==> src/rtl/kbd_pkg.sv <==
// Shared keyboard definitions: scan codes, event-word bit positions,
// direction encoding and the move-key decoder.
package kbd_pkg;

  // Bit positions inside the 11-bit key event word
  localparam int KE_VALID = 10;
  localparam int KE_EXT   = 9;
  localparam int KE_BRK   = 8;

  // Set-2 scan codes (non-extended)
  localparam logic [7:0] SC_Q     = 8'h15;
  localparam logic [7:0] SC_E     = 8'h24;
  localparam logic [7:0] SC_Z     = 8'h1A;
  localparam logic [7:0] SC_C     = 8'h21;
  localparam logic [7:0] SC_W     = 8'h1D;
  localparam logic [7:0] SC_X     = 8'h22;
  localparam logic [7:0] SC_S     = 8'h1B;
  localparam logic [7:0] SC_A     = 8'h1C;
  localparam logic [7:0] SC_D     = 8'h23;
  localparam logic [7:0] SC_SPACE = 8'h29;
  localparam logic [7:0] SC_G     = 8'h34;

  // Extended (E0-prefixed) arrow codes
  localparam logic [7:0] SC_UP    = 8'h75;
  localparam logic [7:0] SC_DOWN  = 8'h72;
  localparam logic [7:0] SC_LEFT  = 8'h6B;
  localparam logic [7:0] SC_RIGHT = 8'h74;

  // Two-bit signed step encoding
  localparam logic [1:0] DIR_NONE = 2'b00;
  localparam logic [1:0] DIR_POS  = 2'b01;
  localparam logic [1:0] DIR_NEG  = 2'b11;

  typedef enum logic [1:0] {
    ST_IDLE   = 2'd0,
    ST_DELAY  = 2'd1,
    ST_REPEAT = 2'd2
  } state_e;

  // Returns {is_move, dx, dy}; non-move codes return all zeros
  function automatic logic [4:0] decode_dir(input logic ext, input logic [7:0] code);
    logic [4:0] r;
    r = 5'b0_00_00;
    if (ext) begin
      case (code)
        SC_UP:    r = {1'b1, DIR_NONE, DIR_NEG};
        SC_DOWN:  r = {1'b1, DIR_NONE, DIR_POS};
        SC_LEFT:  r = {1'b1, DIR_NEG,  DIR_NONE};
        SC_RIGHT: r = {1'b1, DIR_POS,  DIR_NONE};
        default:  r = 5'b0_00_00;
      endcase
    end else begin
      case (code)
        SC_Q:    r = {1'b1, DIR_NEG,  DIR_NEG};
        SC_E:    r = {1'b1, DIR_POS,  DIR_NEG};
        SC_Z:    r = {1'b1, DIR_NEG,  DIR_POS};
        SC_C:    r = {1'b1, DIR_POS,  DIR_POS};
        SC_W:    r = {1'b1, DIR_NONE, DIR_NEG};
        SC_X:    r = {1'b1, DIR_NONE, DIR_POS};
        SC_S:    r = {1'b1, DIR_NONE, DIR_POS};
        SC_A:    r = {1'b1, DIR_NEG,  DIR_NONE};
        SC_D:    r = {1'b1, DIR_POS,  DIR_NONE};
        default: r = 5'b0_00_00;
      endcase
    end
    return r;
  endfunction

endpackage

==> src/rtl/axis_step.sv <==
// One-axis cursor step: applies -1/0/+1 with wrap-around or saturation.
// Uses compare-and-substitute so N need not be a power of two.
module axis_step
  import kbd_pkg::*;
#(
  parameter int N    = 8,
  parameter int WRAP = 1,
  parameter int W    = $clog2(N)
) (
  input  logic [W-1:0] pos,
  input  logic [1:0]   delta,
  output logic [W-1:0] nxt
);

  localparam logic [W-1:0] MAXP = W'(N - 1);
  localparam logic [W-1:0] ZERO = {W{1'b0}};

  // Next position for a single signed step on this axis
  always_comb begin
    nxt = pos;
    case (delta)
      DIR_POS: begin
        if (pos == MAXP) begin
          nxt = (WRAP != 0) ? ZERO : MAXP;
        end else begin
          nxt = pos + W'(1);
        end
      end
      DIR_NEG: begin
        if (pos == ZERO) begin
          nxt = (WRAP != 0) ? MAXP : ZERO;
        end else begin
          nxt = pos - W'(1);
        end
      end
      default: nxt = pos;
    endcase
  end

endmodule

==> src/rtl/cursor_ctrl.sv <==
// Keyboard-driven board cursor with held-key auto-repeat, freeze and
// one-cycle select / promote / move strobes.
module cursor_ctrl
  import kbd_pkg::*;
#(
  parameter int COLS         = 8,
  parameter int ROWS         = 8,
  parameter int WRAP         = 1,
  parameter int REPEAT_DELAY = 50_000_000,
  parameter int REPEAT_RATE  = 10_000_000,
  parameter int XW           = $clog2(COLS),
  parameter int YW           = $clog2(ROWS)
) (
  input  logic          clk,
  input  logic          rst,
  input  logic [10:0]   key_event,
  input  logic          freeze,
  output logic [XW-1:0] cursor_x,
  output logic [YW-1:0] cursor_y,
  output logic          select_pulse,
  output logic          promo_pulse,
  output logic          move_pulse
);

  localparam int CMAX = (REPEAT_DELAY > REPEAT_RATE) ? REPEAT_DELAY : REPEAT_RATE;
  localparam int CW   = $clog2(CMAX + 1);
  localparam logic [CW-1:0] LOAD_DELAY = CW'(REPEAT_DELAY - 1);
  localparam logic [CW-1:0] LOAD_RATE  = CW'(REPEAT_RATE - 1);
  localparam logic [CW-1:0] CNT_ZERO   = {CW{1'b0}};

  state_e        state_q, state_d;
  logic [8:0]    held_q, held_d;      // {ext, code} of the held move key, 0 = none
  logic [CW-1:0] cnt_q, cnt_d;
  logic [9:0]    prev_q, prev_d;      // last cycle's {ext, brk, code}
  logic [XW-1:0] x_q, x_d, nx;
  logic [YW-1:0] y_q, y_d, ny;
  logic          sel_q, sel_d, pro_q, pro_d, move_q, move_d;

  logic          new_ev, make_ev, brk_ev, ev_is_held, is_sel, is_pro, apply;
  logic [8:0]    ev_key;
  logic [4:0]    ev_dir, held_dir;
  logic [1:0]    mdx, mdy;

  // Event qualification: a level-held word only counts on the cycle it changes
  always_comb begin
    prev_d     = key_event[KE_EXT:0];
    ev_key     = {key_event[KE_EXT], key_event[7:0]};
    new_ev     = key_event[KE_VALID] && (key_event[KE_EXT:0] != prev_q);
    make_ev    = new_ev && !key_event[KE_BRK];
    brk_ev     = new_ev && key_event[KE_BRK];
    ev_is_held = (ev_key == held_q);
    ev_dir     = decode_dir(key_event[KE_EXT], key_event[7:0]);
    held_dir   = decode_dir(held_q[8], held_q[7:0]);
    is_sel     = !key_event[KE_EXT] && (key_event[7:0] == SC_SPACE);
    is_pro     = !key_event[KE_EXT] && (key_event[7:0] == SC_G);
  end

  // Held-key FSM: chooses which step (if any) to apply and drives strobes
  always_comb begin
    state_d = state_q;
    held_d  = held_q;
    cnt_d   = cnt_q;
    apply   = 1'b0;
    mdx     = DIR_NONE;
    mdy     = DIR_NONE;
    sel_d   = 1'b0;
    pro_d   = 1'b0;
    case (state_q)
      ST_IDLE: begin
        if (make_ev && ev_dir[4]) begin
          held_d  = ev_key;
          cnt_d   = LOAD_DELAY;
          state_d = ST_DELAY;
          apply   = !freeze;
          mdx     = ev_dir[3:2];
          mdy     = ev_dir[1:0];
        end else begin
          sel_d = make_ev && is_sel && !freeze;
          pro_d = make_ev && is_pro && !freeze;
        end
      end
      ST_DELAY, ST_REPEAT: begin
        if (brk_ev && ev_is_held) begin
          state_d = ST_IDLE;
          held_d  = 9'h000;
          cnt_d   = CNT_ZERO;
        end else if (make_ev && ev_dir[4] && !ev_is_held) begin
          // A different move key takes over; it wins over a coincident expiry
          held_d  = ev_key;
          cnt_d   = LOAD_DELAY;
          state_d = ST_DELAY;
          apply   = !freeze;
          mdx     = ev_dir[3:2];
          mdy     = ev_dir[1:0];
        end else begin
          sel_d = make_ev && is_sel && !freeze;
          pro_d = make_ev && is_pro && !freeze;
          if (freeze) begin
            cnt_d = cnt_q;
          end else if (cnt_q == CNT_ZERO) begin
            cnt_d   = LOAD_RATE;
            state_d = ST_REPEAT;
            apply   = held_dir[4];
            mdx     = held_dir[3:2];
            mdy     = held_dir[1:0];
          end else begin
            cnt_d = cnt_q - CW'(1);
          end
        end
      end
      default: begin
        state_d = ST_IDLE;
        held_d  = 9'h000;
        cnt_d   = CNT_ZERO;
      end
    endcase
  end

  axis_step #(.N(COLS), .WRAP(WRAP), .W(XW)) u_step_x (.pos(x_q), .delta(mdx), .nxt(nx));
  axis_step #(.N(ROWS), .WRAP(WRAP), .W(YW)) u_step_y (.pos(y_q), .delta(mdy), .nxt(ny));

  // Cursor update; the move strobe fires only on an actual position change
  always_comb begin
    x_d    = x_q;
    y_d    = y_q;
    move_d = 1'b0;
    if (apply) begin
      x_d    = nx;
      y_d    = ny;
      move_d = (nx != x_q) || (ny != y_q);
    end else begin
      x_d    = x_q;
      y_d    = y_q;
      move_d = 1'b0;
    end
  end

  // State and output registers with synchronous reset
  always_ff @(posedge clk) begin
    if (rst) begin
      state_q <= ST_IDLE;
      held_q  <= 9'h000;
      cnt_q   <= CNT_ZERO;
      prev_q  <= 10'h000;
      x_q     <= {XW{1'b0}};
      y_q     <= {YW{1'b0}};
      sel_q   <= 1'b0;
      pro_q   <= 1'b0;
      move_q  <= 1'b0;
    end else begin
      state_q <= state_d;
      held_q  <= held_d;
      cnt_q   <= cnt_d;
      prev_q  <= prev_d;
      x_q     <= x_d;
      y_q     <= y_d;
      sel_q   <= sel_d;
      pro_q   <= pro_d;
      move_q  <= move_d;
    end
  end

  assign cursor_x     = x_q;
  assign cursor_y     = y_q;
  assign select_pulse = sel_q;
  assign promo_pulse  = pro_q;
  assign move_pulse   = move_q;

endmodule
==> config.mk <==
export PLATFORM = ihp-sg13g2
export DESIGN_NAME = cursor_ctrl
export DESIGN_NICKNAME = d
export VERILOG_FILES = /design/src/rtl/kbd_pkg.sv /design/src/rtl/axis_step.sv /design/src/rtl/cursor_ctrl.sv
export SDC_FILE = /design/constraint.sdc
export NUM_CORES = 1
export LEC_CHECK = 0
export ABC_AREA = 1
export ABC_CLOCK_PERIOD_IN_PS = 2400
export BUFFER_PORTS_ARGS = -buffer_cell sg13g2_buf_2
export CAP_MARGIN = 0
export CORE_AREA = 17 17 147 150
export DETAILED_ROUTE_END_ITERATION = 7
export DIE_AREA = 0 0 164 167
export PLACE_DENSITY = 0.6
export SETUP_SLACK_MARGIN = 0.4
export SYNTH_ARGS = -nofsm -noshare
export SYNTH_HDL_FRONTEND = slang
export SYNTH_SLANG_ARGS = --single-unit
==> constraint.sdc <==
create_clock -name clk -period 2.4 [get_ports clk]
set_input_delay 0.12 -clock clk [delete_from_list [all_inputs] [get_ports clk]]
set_output_delay 0.12 -clock clk [all_outputs]
set_load 0.03 [all_outputs]
==> flow_results.org, run 1 <==
** STA
- Period Utilization, post-route :: 0.764
- After layout, the worst setup slack is 0.567 ns.
- Setup repair after global routing could not meet its margin everywhere.
- The count of final max-slew check failures came to 0.
- Max_slew headroom :: 0.827
- Final setup fails :: 0
- Setup TNS :: 0 ns
- Number of max-fanout violations in the final report :: 0
- On the final layout, the worst clock skew is 0.0103 ns.
- The worst path needs 1.83 ns of the cycle, external delays included.
- Final Hold Viols :: 0
- Hold timing on the final database bottoms out at a slack of 0.0402 ns.
- Transition time at the pin with the least slew margin :: 0.433 ns
- Derived from the worst setup path, the maximum achievable clock frequency is 0.546 GHz.

** Critical path
- STA puts the critical path data arrival time at 1.95 ns.
- Origin of the critical flop-to-flop path :: held_q[2]$_SDFFE_PP0P_
- Among all stages on the critical path, the largest delay is contributed by sg13g2_dfrbpq_1.
- Type of the setup path with the least slack :: flop to flop
- Slack of the worst reg-to-reg path :: 0.57 ns
- Cell count of the worst reg-to-reg path :: 13
- Crit path cell chain :: xor2_1 > nor3_1 > nand4_1 > buf_2 > nor3_1 > nor2_1 > nand2_2 > o21ai_1 > buf_1 > nor2_2 > buf_2 > nand3_1 > a21oi_1
- On the worst path, the slowest cell contributes a delay of 0.24 ns.
- Crit path launch type :: flop
- Crit. End Element :: flop
- Worst path required time :: 2.52 ns
- The endpoint identified for the worst register-to-register timing path is cnt_q[21]$_SDFFE_PP0P_.
- Maximum net fanout on the critical path :: 7

** Outcome
- Status :: finished, final reports clean

** Finish
- In the final layout, the share of cells above drive strength 1 is 0.101.
- Summed area of non-filler cells in the final layout :: 7420 um^2
- From synthesis to final layout, the design area changed by 12.9%.
- Count of nets after finishing :: 617
- Counting the fill cells in the layout gives 1,078.
- Once layout is complete, the utilization of the core stands at 0.446.
- The number of antenna diodes in the final layout is 0.

** Place
- Timing analysis after detailed placement gives a worst setup slack of 0.301 ns.
- Once placement finished, the instance area stood at 7130 um^2.
- Routability-driven placement finished with a final weighted congestion of 0.442.
- Post-detail-place hpwl :: 9.53 mm
- In this run the tool buffered the top-level ports with 22 buffer cells.

** Logic synthesis
- Cell area after synthesis :: 6570 um^2
- Each instance of the synthesized netlist takes up on average 13.1 um^2.
- Most used DFF post-synth :: sg13g2_dfrbpq_1
- The synthesized design contains 56 register bits.
- Largest area contributor in the netlist :: sg13g2_dfrbpq_1
- Top-count cell post-synth :: sg13g2_nand2_1
- By area the synthesized netlist is led by sg13g2_dfrbpq_1 (42%), sg13g2_nand2_1 (8.2%), sg13g2_nor2_1 (7.7%), sg13g2_a21oi_1 (4.8%), sg13g2_inv_1 (4.6%).
- Synth top area share :: 0.417
- For this run, the number of Yosys warnings is 1.
- The share of the Yosys chip area taken by registers is 0.417.
- Cell variety after synth :: 32
- By count the netlist is led by sg13g2_nand2_1 (74), sg13g2_nor2_1 (70), sg13g2_dfrbpq_1 (56), sg13g2_inv_1 (56), sg13g2_a21oi_1 (35).
- Post-Syn Instances :: 500

** Pwr
- Power Dens Cells :: 399 nW/um^2
- Maximum vdd drop :: 8.11 mV
- For this design the static power due to leakage is 592 nW.

** Clock tree
- Largest buffer count on any clock path :: 2
- Clock tree from TritonCTS :: built
- # hold bufs at CTS :: 0
- Clock latency at the later pin of the worst-skew pair :: 0.24 ns
- Clock transition at the register clock pins on the worst setup and hold paths after CTS :: 0.05 ns
- CTS built an H-tree with a depth of 3.
- Root buf cell :: sg13g2_buf_4
- In this run, CTS created clock tree buffers numbering 9.
- Sinks on the clock net :: 56

** Routing
- Dividing the detail-routed via count by the number of cells gives 5.71.
- Antenna Nets Post-Route :: 0
- Wires add up to 12.3 mm.
- Total via count after detailed routing :: 3,433
- Detailed-routing iteration count for the pre-antenna-repair pass :: 4
- Iteration-0 DRC Markers :: 200
- Drt drc :: 0
- Average wire per standard cell :: 20.5 um

** Hold path
- HP Class :: input pin to flop
- Hold worst-path end :: promo_pulse$_SDFF_PP0_
- The worst hold path begins at key_event[8].
- Hold Path Cell Cnt :: 2

** Global route
- First-pass GRT wire length :: 20.3 mm
- Entering global routing, the biggest net connects 9 pins.
- Aggregate global-route resource usage :: 0.0632
- Number of antenna violations at the first check in global routing :: 0
- The number of global-route vias before repair is 3,364.
- Overflow after GRT :: 0

** Die
- The die is 164 um wide.
- Tap insertion was completed with 0 tapcells.
- Placement Rows :: 34
- The floorplan step defined a core boundary enclosing 16,700 um^2.
- Die Area :: 27,400 um^2
- Starting Density :: 0.395
- For this design the top-level I/O count stands at 23.
- The floorplan step set the die height to 167 um.

** Flow run
- Max-cap violations in this run came to 0.
[worst max-delay path by stage]
stage	cells after the start	startpoint	endpoint	slack, ns
6_report	13	held_q[2]$_SDFFE_PP0P_	cnt_q[21]$_SDFFE_PP0P_	0.57
5_1_grt	11	cnt_q[0]$_SDFFE_PP0P_	cursor_x[1]$_SDFFE_PP0P_	0.35
4_1_cts	13	cnt_q[0]$_SDFFE_PP0P_	cursor_x[1]$_SDFFE_PP0P_	0.40
3_5_place_dp	13	cnt_q[0]$_SDFFE_PP0P_	cursor_y[1]$_SDFFE_PP0P_	0.30
3_3_place_gp	13	cnt_q[4]$_SDFFE_PP0P_	cursor_x[1]$_SDFFE_PP0P_	0.37
2_1_floorplan	14	cnt_q[4]$_SDFFE_PP0P_	cursor_x[1]$_SDFFE_PP0P_	0.65
[logic make-up after synthesis]
kind of cell / after synthesis / synth area share
xor+xnor: 23 / 0.0508
buf+inv: 80 / 0.0773
compound gates: 81 / 0.120
other cells: 1 / 0.00110
simple gates: 259 / 0.333
flops: 56 / 0.417
[timing repair]
item,in CTS,in global routing
pin swaps,1,6
setup endpoints to repair,21,35
gates resized for setup,1,5
setup buffers,2,17
[cell usage in the layout (no fill, tap or decap), drive strengths merged]
cell	instances
inv	60
nand3	32
xnor2	11
a21oi	37
nand3b	3
or2	1
a221oi	1
a22oi	20
tiehi	56
nand2b	13
buf	66
nor3	27
or3	1
and2	2
nor4	5
nand4	11
o21ai	22
nor2	72
xor2	12
nand2	81
a21o	1
nor2b	11
dfrbpq	56
[sequential cells by signal, indices dropped and copies added, names as in the netlist]
name          cells
cnt_q            26
cursor_x          3
cursor_y          3
held_q            9
move_pulse        1
prev_q           10
promo_pulse       1
select_pulse      1
state_q           2
[through the flow]
step / power, W / std cells
3_3_place_gp: 0.00248 / 573
3_5_place_dp: 0.00250 / 573
6_report: 0.00296 / 601
2_1_floorplan: 0.00231 / 555
5_1_grt: 0.00317 / 601
4_1_cts: 0.00288 / 584
[cell type report]
type                            instances  area [um^2]  area share
Multi-Input combinational cell        363         3320       0.447
Sequential cell                        56         2750       0.370
Timing Repair Buffer                   57          479      0.0645
Tie cell                               56          406      0.0547
Inverter                               60          345      0.0464
Clock buffer                            9          131      0.0176
[report_power, final]
part,switching (W),internal [W]
Combinational,0.000660,0.000421
Sequential,0.0000852,0.00145
Clock,0.000207,0.000139
[critical path, delay by kind of cell, from the launching register on]
family | cells | cell delay (ns)
compound gates | 2 | 0.21
simple gates | 7 | 0.74
xor+xnor | 1 | 0.12
flops | 1 | 0.24
buf+inv | 3 | 0.39
[per-layer routing]
metal / up-vias / wire (um) / global-route usage
Metal5: - / 0 / 0
Metal4: 0 / 364 / 0.00145
Metal3: 76 / 5180 / 0.0955
Metal2: 1525 / 6750 / 0.163
Metal1: 1832 / - / -
No activity file was read; power rests on OpenSTA's default activity.
==> run 2: changes to the inputs <==
--- a/config.mk
+++ b/config.mk
@@ -6,13 +6,13 @@
 export NUM_CORES = 1
 export LEC_CHECK = 0
 export ABC_AREA = 1
-export ABC_CLOCK_PERIOD_IN_PS = 2400
+export ABC_CLOCK_PERIOD_IN_PS = 1650
 export BUFFER_PORTS_ARGS = -buffer_cell sg13g2_buf_2
 export CAP_MARGIN = 0
 export CORE_AREA = 17 17 147 150
 export DETAILED_ROUTE_END_ITERATION = 7
 export DIE_AREA = 0 0 164 167
-export PLACE_DENSITY = 0.6
+export PLACE_DENSITY = 0.62
 export SETUP_SLACK_MARGIN = 0.4
 export SYNTH_ARGS = -nofsm -noshare
 export SYNTH_HDL_FRONTEND = slang
==> constraint.sdc (replaced) <==
create_clock -name clk -period 1.65 [get_ports clk]
set_input_delay 0.0825 -clock clk [delete_from_list [all_inputs] [get_ports clk]]
set_output_delay 0.0825 -clock clk [all_outputs]
set_load 0.03 [all_outputs]
==> run 2 against run 1 <==
First-iteration DRC count grew 8.0%. Wire length rose by 16%. The run now ends with negative setup slack unresolved. Critical path type unchanged. Flip-flop and latch count stayed put.
==> flow_results.org, run 2 (same netlist as run 1, synthesis figures left out) <==
** Critical path
- Worst path required time :: 1.76 ns (-0.76 ns)
- Cell count of the worst reg-to-reg path :: 13 (unchanged)
- Data arrival time of the worst path :: 1.88 ns (-0.07 ns)
- Origin of the critical flop-to-flop path :: cnt_q[4]$_SDFFE_PP0P_
- Maximum net fanout on the critical path :: 6 (-1)
- The critical path ends at cursor_y[0]$_SDFFE_PP0P_.
- The critical path starts at cnt_q[4]$_SDFFE_PP0P_.
- The register-to-register setup slack came to -0.12 ns (-0.69 ns).
- The critical path in this run is classified as flop to flop.
- Crit path launch type :: flop
- Crit. End Element :: flop
- End of the worst register-to-register path :: cursor_y[0]$_SDFFE_PP0P_

** Global route
- The global-route wire length before repair is 22.8 mm (+12%).
- Aggregate global-route resource usage :: 0.0700 (+0.00677)
- The number of antenna violations at the first check in global routing was 0 (unchanged).
- Number of global-route vias before repair :: 3,801 (+13%)
- The global-route congestion overflow total came to 0 (unchanged).
- Maximum number of pins on one net before global-route repair :: 9 (unchanged)

** Die
- The effective utilization at floorplan was 0.395 (unchanged).
- The y dimension of the die was 167 um (unchanged).
- Area of the core :: 16,700 um^2 (unchanged)
- The well-tap cell count is 0 (unchanged).
- The total number of placement rows came to 34 (unchanged).
- The die area came to 27,400 um^2 (unchanged).
- X dimension of the die :: 164 um (unchanged)
- The I/O pin count is 23 (unchanged).

** Routing
- The routed wire length is 14.2 mm (+16%).
- The number of search-and-repair iterations in the first detailed-routing pass was 4 (unchanged).
- Drt drc :: 0 (unchanged)
- The starting DRC count in detailed routing is 216 (+8.0%).
- The post-detailed-route count of antenna-violating nets came to 0 (unchanged).
- The total via count in the routed design came to 3,803 (+11%).
- The number of vias per cell after detailed routing came to 5.39 (-5.6%).
- Average wire per standard cell :: 20.2 um (-1.3%)

** Clock tree
- The depth of the CTS H-tree came to 3 (unchanged).
- The later-pin clock latency in the skew report came to 0.24 ns (about the same).
- The clock sink count is 56 (unchanged).
- TritonCTS built the clock tree.
- CTS placed an instance of sg13g2_buf_4 at the clock tree root.
- The clock-pin slew on the worst setup and hold paths is 0.05 ns (about the same).
- Largest buffer count on any clock path :: 2 (unchanged)
- The number of buffers created by CTS was 9 (unchanged).

** Finish
- Most common cell after layout, fill and taps aside :: sg13g2_buf_1
- Share of layout cells above drive strength 1 :: 0.203 (+0.101)
- Ranked by flip-flop count, first place goes to cnt_q.
- The number of antenna repair diodes is 0 (unchanged).
- The flip-flop count of the largest register, all copies and words added came to 26 (unchanged).
- The largest registers in the layout are cnt_q (26), prev_q (10), held_q (9).
- Number of filler instances in the final layout :: 984 (-8.7%)
- Area growth from synthesis to layout :: 33.8%
- Commonest cells after routing, fill and taps aside :: sg13g2_buf_1 (101), sg13g2_nand2_1 (65), sg13g2_nor2_1 (60)
- Count of nets after finishing :: 714 (+16%)

** Outcome
- The checks that failed: negative setup slack.
- Status :: complete, but fails checks

** STA
- Fmax :: 0.564 GHz (+3.4%)
- The worst setup slack after layout is -0.122 ns (-0.689 ns).
- Setup repair after global routing could not meet its margin everywhere.
- Max_slew headroom :: 0.907 (+0.0791)
- The count of final max-slew check failures came to 0 (unchanged).
- Number of max-fanout violations in the final report :: 0 (unchanged)
- Period Utilization, post-route :: 1.07 (+0.310)
- The minimum period implied by the final worst setup slack is 1.77 ns (-0.0606 ns).
- Final Hold Viols :: 0 (unchanged)
- Clock skew :: 0.00601 ns (-0.00434 ns)
- Final setup fails :: 22 (+22)
- The slew at the pin closest to its max-slew limit was 0.234 ns (-0.198 ns).

** Pwr
- The power per unit of standard cell area was 596 nW/um^2 (+49%).
- The worst voltage drop across the vdd grid is 12.1 mV (+49%).
- The overall power was 0.00525 W (+77%).
- The static leakage was 533 nW (-10%).

** Place
- The count of buffers inserted at the top-level ports is 22 (unchanged).
- The post-DP HPWL came to 10.6 mm (+11%).
- The final weighted congestion in routability-driven placement is 0.514 (+16%).
- DP Worst Slack :: -0.0551 ns (-0.357 ns)

** Hold path
- In this run the most critical hold path is launched from key_event[7].
- The worst hold path belongs to the class input pin to flop.

** Flow run
- The number of max-cap violations was 0 (unchanged).
run 2: changes by cell type in the layout (fill, tap and decap cells not counted), sizes merged:
cell / previous run / this run
dlygate4sd3: 0 / 1
buf: 66 / 169
run 2: worst min-delay path by stage:
stage	to	slack [ns]	cells after the start
after floorplan	promo_pulse$_SDFF_PP0_	0.14	1
after global placement	promo_pulse$_SDFF_PP0_	0.24	2
after detailed placement	promo_pulse$_SDFF_PP0_	0.25	2
after CTS	prev_q[8]$_SDFF_PP0_	0.02	3
after global routing	prev_q[8]$_SDFF_PP0_	0.02	3
final	prev_q[7]$_SDFF_PP0_	0.04	3
run 2: layout make-up:
type	count	area, um^2	share of cell area
Sequential cell	56	2750	0.313
Multi-Input combinational cell	363	3530	0.401
Inverter	60	372	0.0423
Timing Repair Buffer	154	1560	0.177
Clock buffer	16	181	0.0206
Tie cell	56	406	0.0462
run 2: repair_timing:
item	in CTS	in global routing
pin swaps	21	28
hold buffers	1	0
setup buffers	30	13
endpoints found under the hold margin	1	0
resized for setup	46	39
setup endpoints to repair	44	44
run 2: stage by stage:
| stage | instances | instance area, um^2 | TNS [ns] | hold slack, ns | utilization |
|---|---|---|---|---|---|
| 2_1_floorplan | 555 | 7070 | -0.296 | 0.143 | - |
| 3_3_place_gp | 645 | 7810 | -0.0298 | 0.245 | 0.469 |
| 3_5_place_dp | 645 | 7810 | -0.351 | 0.252 | 0.469 |
| 4_1_cts | 692 | 8540 | 0 | 0.0212 | 0.513 |
| 5_1_grt | 705 | 8800 | -5.89 | 0.0157 | 0.528 |
| 6_report | 705 | 8800 | -1.66 | 0.0366 | 0.528 |
run 2: routing by layer:
metal,vias up,global-route usage,wire [um]
Metal1,2037,-,-
Metal2,1640,0.182,7910
Metal3,124,0.103,5620
Metal4,2,0.00356,703
Metal5,-,0,0
run 2: critical path, stage by stage, from the launching register on:
cell             delay, ns
sg13g2_dfrbpq_2       0.22
sg13g2_inv_8          0.02
sg13g2_nand4_1        0.16
sg13g2_nor3_2         0.13
sg13g2_buf_1          0.10
sg13g2_nand3_1        0.13
sg13g2_nor3_2         0.13
sg13g2_nand3_1        0.15
sg13g2_nor3_2         0.13
sg13g2_nand3_1        0.12
sg13g2_nand2_2        0.11
sg13g2_buf_1          0.10
sg13g2_a21oi_2        0.06
sg13g2_nor3_2         0.08
run 2: where the power goes:
group	total (W)	switching, W	internal [W]
clock network	0.000565	0.000315	0.000249
registers	0.00220	0.0000880	0.00211
logic	0.00248	0.00133	0.00115
==> run 3: changes to the inputs <==
--- a/config.mk
+++ b/config.mk
@@ -9,11 +9,13 @@
 export ABC_CLOCK_PERIOD_IN_PS = 1650
 export BUFFER_PORTS_ARGS = -buffer_cell sg13g2_buf_2
 export CAP_MARGIN = 0
-export CORE_AREA = 17 17 147 150
+export CORE_AREA = 17 17 181 184
 export DETAILED_ROUTE_END_ITERATION = 7
-export DIE_AREA = 0 0 164 167
-export PLACE_DENSITY = 0.62
+export DIE_AREA = 0 0 198 201
+export PLACE_DENSITY = 0.44
+export RECOVER_POWER = 50
 export SETUP_SLACK_MARGIN = 0.4
+export SKIP_LAST_GASP = 1
 export SYNTH_ARGS = -nofsm -noshare
 export SYNTH_HDL_FRONTEND = slang
 export SYNTH_SLANG_ARGS = --single-unit
==> run 3 against run 2 <==
The run still ends with negative setup slack unresolved. Sequential share of layout area up 0.19 points. Wire length up 2.3%. Largest cell class unchanged. Worst setup slack better by 0.047 ns. Via count up 0.13%. Die area up 45%. Combinational power down 15%. Clock-buffer cell count down 1.
==> flow_results.org, run 3 (same netlist as run 1, synthesis figures left out) <==
** Finish
- Ranked by flip-flop count, first place goes to cnt_q.
- Sequential standard cell area :: 2760 um^2 (about the same)
- The largest registers in the layout are cnt_q (26), prev_q (10), held_q (9).
- The area of combinational cells with multiple inputs was 3440 um^2 (-2.3%).
- Number of filler instances in the final layout :: 1,838 (+87%)
- Area growth from synthesis to layout :: 33.1%
- Share of layout cells above drive strength 1 :: 0.152 (-0.0507)
- Count of nets after finishing :: 720 (+0.84%)
- Commonest cells after routing, fill and taps aside :: sg13g2_buf_1 (124), sg13g2_nand2_1 (69), sg13g2_nor2_1 (62)
- Leaving out fill and tap cells, the most frequent cell in the layout is sg13g2_buf_1.
- The number of antenna repair diodes was 0 (unchanged).
- The flip-flop count of the largest register, all copies and words added was 26 (unchanged).

** Die
- DIE HEIGHT :: 201 um (+20%)
- Ports :: 23 (unchanged)
- The die area came to 39,800 um^2 (+45%).
- The total number of placement rows is 43 (+26%).
- Starting Density :: 0.247 (-0.148)
- The standard cell core area came to 26,600 um^2 (+60%).
- X dimension of the die :: 198 um (+21%)
- # Taps :: 0 (unchanged)

** STA
- The worst clock skew is 0.00497 ns (-0.00104 ns).
- The minimum period implied by the final worst setup slack came to 1.72 ns (-0.0475 ns).
- The worst setup slack after layout is -0.0750 ns (+0.0475 ns).
- Transition time at the pin with the least slew margin :: 0.231 ns (-0.00357 ns)
- The count of final setup violators came to 25 (+14%).
- Period Utilization, post-route :: 1.05 (-0.0288)
- Max_slew headroom :: 0.908 (+0.00142)
- Number of max-fanout violations in the final report :: 0 (unchanged)
- Final Hold Viols :: 0 (unchanged)
- Max Transition Viols Final :: 0 (unchanged)
- Setup repair after global routing could not meet its margin everywhere.
- The fmax came to 0.580 GHz (+2.8%).

** Routing
- The total via count in the routed design was 3,808 (+0.13%).
- Average wire per standard cell :: 20.5 um (+1.6%)
- Final Routed Wirelength :: 14.6 mm (+2.3%)
- The starting DRC count in detailed routing was 151 (-30%).
- Detailed-routing iteration count for the pre-antenna-repair pass :: 4 (unchanged)
- Drt drc :: 0 (unchanged)
- Post-DR vias/cell :: 5.36 (-0.57%)
- Antenna Nets Post-Route :: 0 (unchanged)

** Outcome
- The checks that failed: negative setup slack.
- Status :: complete, but fails checks

** Clock tree
- # hold bufs at CTS :: 0 (-1)
- Clock latency at the later pin of the worst-skew pair :: 0.19 ns (-0.05 ns)
- Clock transition at the register clock pins on the worst setup and hold paths after CTS :: 0.03 ns (-0.02 ns)
- Largest buffer count on any clock path :: 2 (unchanged)
- Root buf cell :: sg13g2_buf_8
- Sinks on the clock net :: 56 (unchanged)
- The depth of the CTS H-tree came to 3 (unchanged).
- Number of buffers created by CTS :: 9 (unchanged)
- Clock tree from TritonCTS :: built

** Global route
- The combined global-route utilization of all metal layers was 0.0512 (-0.0189).
- The number of antenna violations at the first check in global routing was 0 (unchanged).
- The number of global-route vias before repair came to 3,798 (-0.079%).
- The global-route wire length before repair came to 23.5 mm (+3.1%).
- Overflow after GRT :: 0 (unchanged)
- The largest net degree at the start of global routing came to 9 (unchanged).

** Critical path
- Most common cell on crit path :: sg13g2_buf_2
- Crit path launch type :: flop
- The biggest cell delay along the critical path is 0.19 ns (-0.03 ns).
- Crit. End Element :: flop
- On the critical path, the stage with the largest delay is an instance of sg13g2_dfrbpq_2.
- The critical path goes through xor2_1 > nor3_2 > nand4_1 > buf_2 > buf_8 > nand3_1 > nand2_2 > o21ai_1 > buf_2 > inv_4 > o21ai_1 > nand2_2 > buf_2 > nor2_2.
- Data arrival time of the worst path :: 1.79 ns (-0.09 ns)
- Type of the setup path with the least slack :: flop to flop
- The worst-path maximum fanout came to 6 (unchanged).
- The required time of the worst setup path came to 1.71 ns (-0.05 ns).
- The register-to-register setup slack was -0.07 ns (+0.05 ns).

** Place
- The count of buffers inserted at the top-level ports was 22 (unchanged).
- Final Wtd Congestion :: 0.496 (-3.5%)
- The worst setup slack before clock tree synthesis was -0.0775 ns (-0.0225 ns).
- Post-detail-place hpwl :: 11.2 mm (+5.9%)

** Flow run
- The number of max-cap violations is 0 (unchanged).

** Pwr
- Maximum vdd drop :: 9.73 mV (-19%)
- The switching fraction of total power came to 0.316 (-0.0141).
- The cell-internal power is 0.00351 W (about the same).
- Leakage :: 1140 nW (+110%)
- The power per unit of standard cell area came to 587 nW/um^2 (-1.5%).
- Register share of total power :: 0.429 (+0.010)
- The switching power of the nets is 0.00163 W (-6.2%).
- The overall power was 0.00514 W (-2.0%).
- The power share of the clock group was 0.158 (+0.050).
- The combinational cell fraction of total power came to 0.413 (-0.060).

** Hold path
- The tightest min-delay check is of the input pin to flop type.
## run 3: critical path, delay by kind of cell (launching register included)
family / cells / cell delay, ns
and+or+nand+nor: 6 / 0.59
xor gates and xnor gates: 1 / 0.11
buffers and inverters: 5 / 0.51
DFF: 1 / 0.19
AOI/OAI and AO/OA: 2 / 0.20
## run 3: layout make-up
class	count	share of cell area
multi-input cells	363	0.394
flip-flops and latches	56	0.315
repair buffers	160	0.174
tie cells	56	0.0464
inverters	60	0.0415
clock buffers	15	0.0292
## run 3: through the flow
step	utilization	cells	hold WS, ns	instance area (um^2)	TNS [ns]
global placement	0.301	669	0.281	8010	-0.992
detailed placement	0.301	669	0.282	8010	-0.784
finish	0.329	710	0.0792	8750	-0.634
floorplan	-	555	0.143	7070	-0.296
CTS	0.322	700	0.0717	8560	-0.0857
global route	0.329	710	0.0703	8750	-4.47
## run 3: power groups by stage
stage / combinational (W) / sequential, W / clock (W)
floorplan: 0.00120 / 0.00221 / 0
global placement: 0.00186 / 0.00222 / 0
detailed placement: 0.00186 / 0.00222 / 0
CTS: 0.00200 / 0.00220 / 0.000843
global route: 0.00234 / 0.00222 / 0.000907
finish: 0.00212 / 0.00221 / 0.000812
## run 3: what timing repair did
item                       4_1_cts  5_1_grt
cloned                           0        0
gates resized for setup         33       16
setup buffers                   16       10
pin swaps                       14       16
setup endpoints to repair       44       44
## run 3: worst paths after layout
check	startpoint	to	cells after the start
max	held_q[2]$_SDFFE_PP0P_	cnt_q[11]$_SDFFE_PP0P_	14
min	rst	prev_q[1]$_SDFF_PP0_	2
max reg2reg	held_q[2]$_SDFFE_PP0P_	cnt_q[11]$_SDFFE_PP0P_	14
min reg2reg	cnt_q[19]$_SDFFE_PP0P_	cnt_q[19]$_SDFFE_PP0P_	2
## run 3: layer usage
metal	GRT usage	vias up	wire length, um
Metal1	-	2052	-
Metal2	0.133	1667	7900
Metal3	0.0774	89	6130
Metal4	0.00102	0	543
Metal5	0	-	0
